[src/rtl/dmem_pkg.sv]
// Shared definitions for the data-memory arbiter: sizes, FSM encoding and a
// pointer-width helper used by the top and the round-robin arbiter.
package dmem_pkg;

  localparam int DMEM_ADDR_W = 12;
  localparam int DMEM_DATA_W = 32;

  typedef enum logic [1:0] {
    IDLE    = 2'd0,
    ISSUE   = 2'd1,
    CAPTURE = 2'd2,
    DONE    = 2'd3
  } dmem_state_t;

  // Width of a port index; never zero, even for a degenerate single port.
  function automatic int ptr_width(input int n);
    return (n > 1) ? $clog2(n) : 1;
  endfunction

endpackage

[src/rtl/rr_arbiter.sv]
// Combinational round-robin pick: the first requesting port at or after ptr,
// wrapping modulo NUM_REQ, as a one-hot grant plus its index.
module rr_arbiter
  import dmem_pkg::*;
#(
  parameter  int NUM_REQ = 2,
  localparam int PTR_W   = ptr_width(NUM_REQ)
) (
  input  logic [NUM_REQ-1:0] req,
  input  logic [PTR_W-1:0]   ptr,
  output logic [NUM_REQ-1:0] grant,
  output logic [PTR_W-1:0]   grant_idx,
  output logic               valid
);

  logic             found;
  logic [PTR_W-1:0] cand;

  always_comb begin
    // NOTE: every output and temporary gets a default first so no latch is inferred.
    grant     = '0;
    grant_idx = '0;
    found     = 1'b0;
    cand      = '0;
    for (int i = 0; i < NUM_REQ; i++) begin
      cand = PTR_W'((int'(ptr) + i) % NUM_REQ);
      if (!found && req[cand]) begin
        found       = 1'b1;
        grant[cand] = 1'b1;
        grant_idx   = cand;
      end
    end
  end

  assign valid = |req;

endmodule

[src/rtl/data_mem_arbiter.sv]
// Round-robin sequencer sharing one single-port data memory among NUM_REQ
// requesters: IDLE -> ISSUE -> CAPTURE -> DONE, one access per four cycles.
module data_mem_arbiter
  import dmem_pkg::*;
#(
  parameter int NUM_REQ = 2,
  parameter int ADDR_W  = DMEM_ADDR_W,
  parameter int DATA_W  = DMEM_DATA_W
) (
  input  logic                      clk,
  input  logic                      rst,
  input  logic [NUM_REQ-1:0]        req,
  input  logic [NUM_REQ-1:0]        we,
  input  logic [NUM_REQ*ADDR_W-1:0] addr,
  input  logic [NUM_REQ*DATA_W-1:0] wdata,
  output logic [NUM_REQ-1:0]        done,
  output logic [DATA_W-1:0]         rdata,
  output logic                      busy,
  output logic                      mem_read_ctrl,
  output logic                      mem_write_ctrl,
  output logic [ADDR_W-1:0]         mem_address,
  output logic [DATA_W-1:0]         mem_data_write,
  input  logic [DATA_W-1:0]         mem_data_read
);

  localparam int PTR_W = ptr_width(NUM_REQ);

  dmem_state_t        state, state_nxt;
  logic [PTR_W-1:0]   ptr, owner, grant_idx;
  logic [NUM_REQ-1:0] grant;
  logic               grant_valid;
  logic               grant_we;
  logic               owner_we;

  rr_arbiter #(.NUM_REQ(NUM_REQ)) u_arb (
    .req       (req),
    .ptr       (ptr),
    .grant     (grant),
    .grant_idx (grant_idx),
    .valid     (grant_valid)
  );

  assign grant_we = |(we & grant);

  always_ff @(posedge clk) begin
    // NOTE: sequential state uses non-blocking assignments so every register samples pre-edge values.
    if (rst) state <= IDLE;
    else     state <= state_nxt;
  end

  always_comb begin
    state_nxt = state;
    case (state)
      IDLE:    if (grant_valid) state_nxt = ISSUE;
      ISSUE:   state_nxt = CAPTURE;
      CAPTURE: state_nxt = DONE;
      DONE:    state_nxt = IDLE;
      default: state_nxt = IDLE;
    endcase
  end

  // Controls are registered: high for exactly the ISSUE cycle, and mutually exclusive.
  always_ff @(posedge clk) begin
    if (rst) begin
      owner          <= '0;
      owner_we       <= 1'b0;
      ptr            <= '0;
      mem_read_ctrl  <= 1'b0;
      mem_write_ctrl <= 1'b0;
      mem_address    <= '0;
      mem_data_write <= '0;
      rdata          <= '0;
    end else begin
      case (state)
        IDLE: begin
          if (grant_valid) begin
            owner          <= grant_idx;
            owner_we       <= grant_we;
            mem_address    <= addr[grant_idx*ADDR_W +: ADDR_W];
            mem_data_write <= wdata[grant_idx*DATA_W +: DATA_W];
            mem_write_ctrl <= grant_we;
            mem_read_ctrl  <= ~grant_we;
          end
        end
        ISSUE: begin
          mem_read_ctrl  <= 1'b0;
          mem_write_ctrl <= 1'b0;
        end
        CAPTURE: begin
          if (!owner_we) rdata <= mem_data_read;
        end
        DONE: begin
          ptr <= (owner == PTR_W'(NUM_REQ - 1)) ? '0 : owner + PTR_W'(1);
        end
        default: ;
      endcase
    end
  end

  always_comb begin
    done = '0;
    if (state == DONE) done[owner] = 1'b1;
  end

  assign busy = (state != IDLE);

endmodule
[config.mk]
export PLATFORM = asap7
export DESIGN_NAME = data_mem_arbiter
export DESIGN_NICKNAME = d
export VERILOG_FILES = /design/src/rtl/dmem_pkg.sv /design/src/rtl/rr_arbiter.sv /design/src/rtl/data_mem_arbiter.sv
export SDC_FILE = /design/constraint.sdc
export NUM_CORES = 1
export LEC_CHECK = 0
export BUFFER_PORTS_ARGS = -buffer_cell BUFx4_ASAP7_75t_R
export CORE_MARGIN = 1
export CORE_UTILIZATION = 30
export CORNER = TC
export DETAILED_ROUTE_END_ITERATION = 10
export GPL_TIMING_DRIVEN = 0
export SLEW_MARGIN = 20
export SYNTH_ARGS = -nofsm -noshare
export SYNTH_HDL_FRONTEND = slang
export SYNTH_SLANG_ARGS = --single-unit
[constraint.sdc]
# times in ps, capacitances in fF
create_clock -name clk -period 460 [get_ports clk]
set_clock_uncertainty 10 [all_clocks]
set_input_delay 46 -clock clk [delete_from_list [all_inputs] [get_ports clk]]
set_output_delay 46 -clock clk [all_outputs]
set_load 1 [all_outputs]
Word level (Yosys, flattened, before mapping)
Cells that the tools add are included.
Widths: inputs -> output; s select.
{ "op_classes": {"n_lt_le_gt_ge": 6, "muxes": 23, "n_mul": 1, "n_addsub": 2, "bitwise_logic": 4, "n_eq_ne": 4, "n_reduce_logical": 13, "n_shift": 2} }
{ "ops": {"columns": ["op", "n"], "rows": [
  ["$shiftx 64x7->32", 1],
  ["$shiftx 24x6->12", 1],
  ["$mux 1", 13],
  ["$mux 2", 4],
  ["$pmux 2 s4", 1],
  ["$lt 1x2->1 const B", 3],
  ["$reduce_and 2->1", 3],
  ["$eq 2x2->1 const B", 2],
  ["$logic_and 1x1->1", 4],
  ["$pmux 1 s2", 2],
  ["$reduce_bool 2->1", 2],
  ["$reduce_or 2->1", 2],
  ["$demux 1 s1", 3],
  ["$ge 1x1->1 const B", 3],
  ["$mul 1x2->3 const B", 1],
  ["$add 1x1->1 const B", 2],
  ["$and 2x2->2", 1],
  ["$eq 2x1->1 const B", 1],
  ["$logic_not 2->1", 1],
  ["$ne 2x2->1 const B", 1],
  ["$not 1->1", 2],
  ["$or 2x2->2", 1],
  ["$logic_not 1->1", 1]
]} }
{ "totals": {"out_inout_bits": 81, "word_cells": 64, "in_bits": 126, "register_bits": 83} }

Depth between registers and ports, before layout
{ "logic_depth": {"word_depth": 12, "mapped_depth": 7, "ltp_nobuf": 4} }

By module
Synthesis repeated with hierarchy kept, for this count alone.
{ "unflattened": {"hier_cells": 506, "hier_area_um2": 61.834} }
{ "by_module_without_submodules": {"columns": ["module", "area_per_inst_um2", "n_inst", "seq_area_each_um2", "cells_each"], "rows": [
  ["data_mem_arbiter", 61.367, 1, 24.203, 501],
  ["rr_arbiter", 0.467, 1, 0.000, 5]
]} }

Least setup slack after synthesis
OpenSTA, ideal clock, no wires.
{ "synth_path": {"kind": "register to register", "from": "register state[0]", "to": "register rdata[10]", "setup_time_ps": 20.1, "path_stages_with_launch": 8, "path_buffers": 3, "synth_period_minus_slack_ps": 242.7, "t_arrival_ps": 212.6, "slack_ps": 217.3, "required_time_ps": 429.9, "path_cell_list": "DFFHQNx1 BUFx6f INVx1 OR3x1 BUFx3 BUFx3 NAND2x1 OA211x2"} }
{ "synth_between": {"elab_chain_len": 2} }
{ "synth_rtl": {"columns": ["item", "line_no", "source"], "rows": [
  ["start, declared", "data_mem_arbiter.sv:28", "dmem_state_t state, state_nxt;"],
  ["start signal, assigned", "data_mem_arbiter.sv:48", "else state <= state_nxt;"],
  ["$eq 2x2->1", "data_mem_arbiter.sv:74", "case (state)"],
  ["$reduce_and 2->1 (no line)", null, null],
  ["end signal, assigned", "data_mem_arbiter.sv:90", "if (!owner_we) rdata <= mem_data_read;"],
  ["end, declared", "data_mem_arbiter.sv:17", "output logic [DATA_W-1:0] rdata,"]
]} }
Every way passes these cells.
A chain may end at the register's enable or synchronous reset.

Worst setup path in the final report
{ "layout_path": {"from": "register ptr", "to": "register mem_address[1]"} }
{ "layout_between": {"elab_chain_len": 8, "elab_cells_between_ends": 12, "cone_classes": "add/sub (1); mul (1); shift (1); mux (7); reduce/logical (2)"} }
{ "layout_rtl": {"columns": ["item", "line_no", "source"], "rows": [
  ["start, declared", "data_mem_arbiter.sv:29", "logic [PTR_W-1:0] ptr, owner, grant_idx;"],
  ["start signal, assigned", "data_mem_arbiter.sv:93", "ptr <= (owner == PTR_W'(NUM_REQ - 1)) ? '0 : owner + PTR_W'(1);"],
  ["$mux 1 (not written as such) (2 in a row)", "rr_arbiter.sv:27", "if (!found && req[cand]) begin"],
  ["$mux 1", "rr_arbiter.sv:27", null],
  ["$logic_not 1->1", "rr_arbiter.sv:27", null],
  ["$logic_and 1x1->1", "rr_arbiter.sv:27", null],
  ["$mux 1 (*)", "rr_arbiter.sv:27", null],
  ["$mul 1x2->3 (*)", "data_mem_arbiter.sv:79", "mem_address <= addr[grant_idx*ADDR_W +: ADDR_W];"],
  ["$shiftx 24x6->12 (*)", "data_mem_arbiter.sv:79", null],
  ["end signal, assigned", "data_mem_arbiter.sv:79", null],
  ["end, declared", "data_mem_arbiter.sv:21", "output logic [ADDR_W-1:0] mem_address,"]
]} }
Every way passes the cells marked *; elsewhere a longest branch is shown, timed or not. The select of a mux whose other input is x is not followed.

==> results.txt <==
The run gives 0 as the antenna diode count. For this block, the routed nets add up to 1.54 mm of wire. The worst hold path was traced through 3 stages. The area enclosed by the die boundary is 246 µm². Capture endpoint of the worst hold path: mem_read_ctrl$_SDFFE_PP0P_. For this run, design rule violations remaining after detail routing come to 0. The register-to-register setup slack came out at 179 ps. The synthesized netlist occupies a cell area of 56.1 µm².

Measured along the y axis, the die boundary spans 15.7 µm. Post-CTS timing repair inserted 0 buffers for setup. The portion of total power attributed to the clock network came out at 0.291. After clock tree synthesis, the clock-pin slew on the worst setup and hold paths is 26 ps.

207 I/O pins were placed. The number of gates resized after CTS was 0. Routability-driven placement finished with a final weighted congestion of 0.563. Counting the fill cells in the layout gives 968. The tools report the count of synthesis-stage warnings from yosys as 1. The total overflow left after global routing is 0. In this run the power spent charging and discharging nets is 159 µW. The total negative setup slack was 0 ps; the deepest clock path buffer count was 2. For the number of DRC markers in iteration 0, the log shows 177. The switching power as a share of total power is 0.247. For the worst setup path, the data arrival time is 331 ps. TritonCTS built the clock tree. The first global-routing pass estimated 2.37 mm of wire. The number of failing hold endpoints at the final stage was 0; the instance count of the mapped netlist was 432. The share of the clock period used by the worst path works out to 0.610. The worst-skew pair later-pin latency was 64 ps; the minimum clock period after layout was 281 ps. The slew at the pin closest to its max-slew limit is 77.9 ps.

The number of clock buffers added by TritonCTS is 9. The tools report the number of antenna-violating nets in the routed design as 0. The combinational fraction of design power came out at 0.299.

The part of the Yosys area used for sequential elements was 0.432; the die width was 15.7 µm. Setup violations remaining at the end of the flow were counted as 0. After detailed placement, the total cell area comes to 80.0 µm². In this run the critical register-to-register path is launched from ptr$_SDFFE_PP0P_. The worst max-slew margin expressed relative to the limit is 0.756.

The largest net degree at the start of global routing is 14. The worst hold path begins at we[1]. Static timing analysis puts the maximum clock frequency at 3560 MHz.

The average cell area after synthesis is 0.130 µm². The tools report the required time of the critical path as 510 ps. After floorplanning, the core was sized to cover 184 µm².

The kind of critical path is reg -> reg. Fraction of synthesis flops using an asynchronous set or reset pin: 0. Setup repair after global routing left no endpoint under its margin.

Row generation in the floorplan step produced 50 rows. The synthesized netlist net count is 558. The fraction of final layout cells with drive strength greater than 1 is 0.607, and the via count normalized by instance count is 6.29.

Relative to the synthesized area, the layout overhead comes to 47.4%. Tracing the worst setup path back leads to its startpoint at ptr$_SDFFE_PP0P_. Port buffer count: 206. In this run the power density over the cells is 7780 nW/µm².

The logs give 4 for the total iterations of the first detailed-routing run and 82.6 µm² for the cell area after layout. The finished layout holds 754 standard cells, fillers aside. For the static power due to leakage, the log shows 0.0792 µW.

The level count of the clock H-tree was 3; the count of distinct cell types in the synthesized netlist was 21. Dividing the detail-routed wire length by the instance count gives 2.05 µm. For the via count of the first global-routing pass, the log shows 4,750.

CTS saw 83 sinks. Overall power consumption after layout is estimated at 643 µW. The endpoint identified for the worst register-to-register timing path is mem_address[1]$_SDFFE_PP0P_. The endpoint class of the critical path is a flop.

For the share of power burned in registers, the log shows 0.410. The number of nets in the finished design was 775. Among all flip-flop cells after synthesis, the most frequent one is DFFHQNx1_ASAP7_75t_R.

Of all nets on the critical path, the largest fanout is 10. The tool flagged a number of max-cap violations equal to 0. Cell internal power dissipation: 484 µW.

The tools report the final HPWL from detailed placement as 1.24 mm. STA classifies the critical path startpoint as a flop. The run finished with clean final reports. The cell count of the worst reg-to-reg path works out to 5. The count of final max-slew check failures was 0.

The classification of the worst-slack hold path is in -> reg. Buffers inserted to repair hold after CTS numbered 0. The via count is 4,745. CTS placed an instance of BUFx4_ASAP7_75t_R at the clock tree root. The overall track demand over capacity in global routing was 0.0764. The effective utilization at floorplan is 0.305. The run gives 738 as the post-placement cell count. The run gives 2350 µV as the largest voltage drop on the vdd net.

Synthesis inferred 83 register bits.
synthesized netlist by cell type, types with 2 or more instances:
master,number,area (µm²)
AND2x2_ASAP7_75t_R,48,4.20
AO221x1_ASAP7_75t_R,44,6.42
AO32x1_ASAP7_75t_R,2,0.233
BUFx2_ASAP7_75t_R,31,2.26
BUFx3_ASAP7_75t_R,4,0.350
BUFx6f_ASAP7_75t_R,6,0.875
DFFHQNx1_ASAP7_75t_R,83,24.2
INVx1_ASAP7_75t_R,86,3.76
NAND2x1_ASAP7_75t_R,35,3.06
OA211x2_ASAP7_75t_R,80,9.33
OA21x2_ASAP7_75t_R,2,0.204
OR3x1_ASAP7_75t_R,2,0.175
registers in the layout, summed over array words and instances, names as in the netlist:
name            flops
mem_read_ctrl       1
owner_we            1
owner               1
mem_data_write     32
mem_address        12
mem_write_ctrl      1
state               2
rdata              32
ptr                 1
area by class of cell:
type | count | area [µm²] | area share
Multi-Input combinational cell | 222 | 24.6 | 0.298
Sequential cell | 83 | 24.2 | 0.293
Timing Repair Buffer | 206 | 21.0 | 0.255
Inverter | 86 | 3.76 | 0.0455
Buffer | 41 | 3.48 | 0.0422
Tap cell | 100 | 2.92 | 0.0353
Clock buffer | 16 | 2.61 | 0.0316
cells in the final DEF (no fill, tap or decap), drive strengths merged:
cell	n
BUF	263
INV	86
DFFHQN	83
OA211	80
AND2	48
AO221	44
NAND2	36
OR3	2
AO32	2
OA21	2
AO21	2
NOR2	1
OR2	1
AND3	1
XOR2	1
OAI21	1
AOI21	1
per-stage QoR:
step           hold slack [ps]   util  setup slack (ps)
3_5_place_dp              57.6  0.435               180
3_3_place_gp              57.4  0.435               179
4_1_cts                   2.50  0.450               177
6_report                  5.78  0.450               179
5_1_grt                   1.17  0.450               166
2_1_floorplan             50.3      -               217
how the worst max path moves through the flow:
| stage | end | slack (ps) | cells after the start |
|---|---|---|---|
| after floorplan | rdata[10]$_SDFFE_PP0P_ | 217 | 7 |
| after global placement | mem_address[3]$_SDFFE_PP0P_ | 179 | 6 |
| after detailed placement | mem_address[1]$_SDFFE_PP0P_ | 180 | 6 |
| after CTS | mem_address[1]$_SDFFE_PP0P_ | 177 | 5 |
| after global routing | mem_address[1]$_SDFFE_PP0P_ | 166 | 5 |
| final | mem_address[1]$_SDFFE_PP0P_ | 179 | 5 |
power groups by stage:
stage               logic (µW)  registers [µW]  clock network [µW]
floorplan                  109             271                   0
global placement           192             273                   0
detailed placement         193             273                   0
CTS                        194             264                 190
global route               202             265                 197
finish                     192             263                 187
cells by family after synthesis:
kind of cell / after synthesis / synth area share
compound gates: 132 / 0.296
buf+inv: 127 / 0.129
simple gates: 89 / 0.140
flops: 83 / 0.432
xor+xnor: 1 / 0.00286
routing by layer:
metal,up-vias,routed length [µm],global-route usage
M6,2,0,0
M3,358,612,0.127
M1,1913,-,-
M4,106,262,0.0588
M2,2364,574,0.160
M7,-,0,0
M5,2,92,0.0340
worst max-delay path, cell delays in order (launching register included):
cell and delay [ps]:
DFFHQNx1_ASAP7_75t_R 65, NAND2x1_ASAP7_75t_R 49, NAND2x1_ASAP7_75t_R 39, BUFx2_ASAP7_75t_R 42, AO221x1_ASAP7_75t_R 35, OA211x2_ASAP7_75t_R 36
Note: power is estimated with default switching activity, not from simulation.
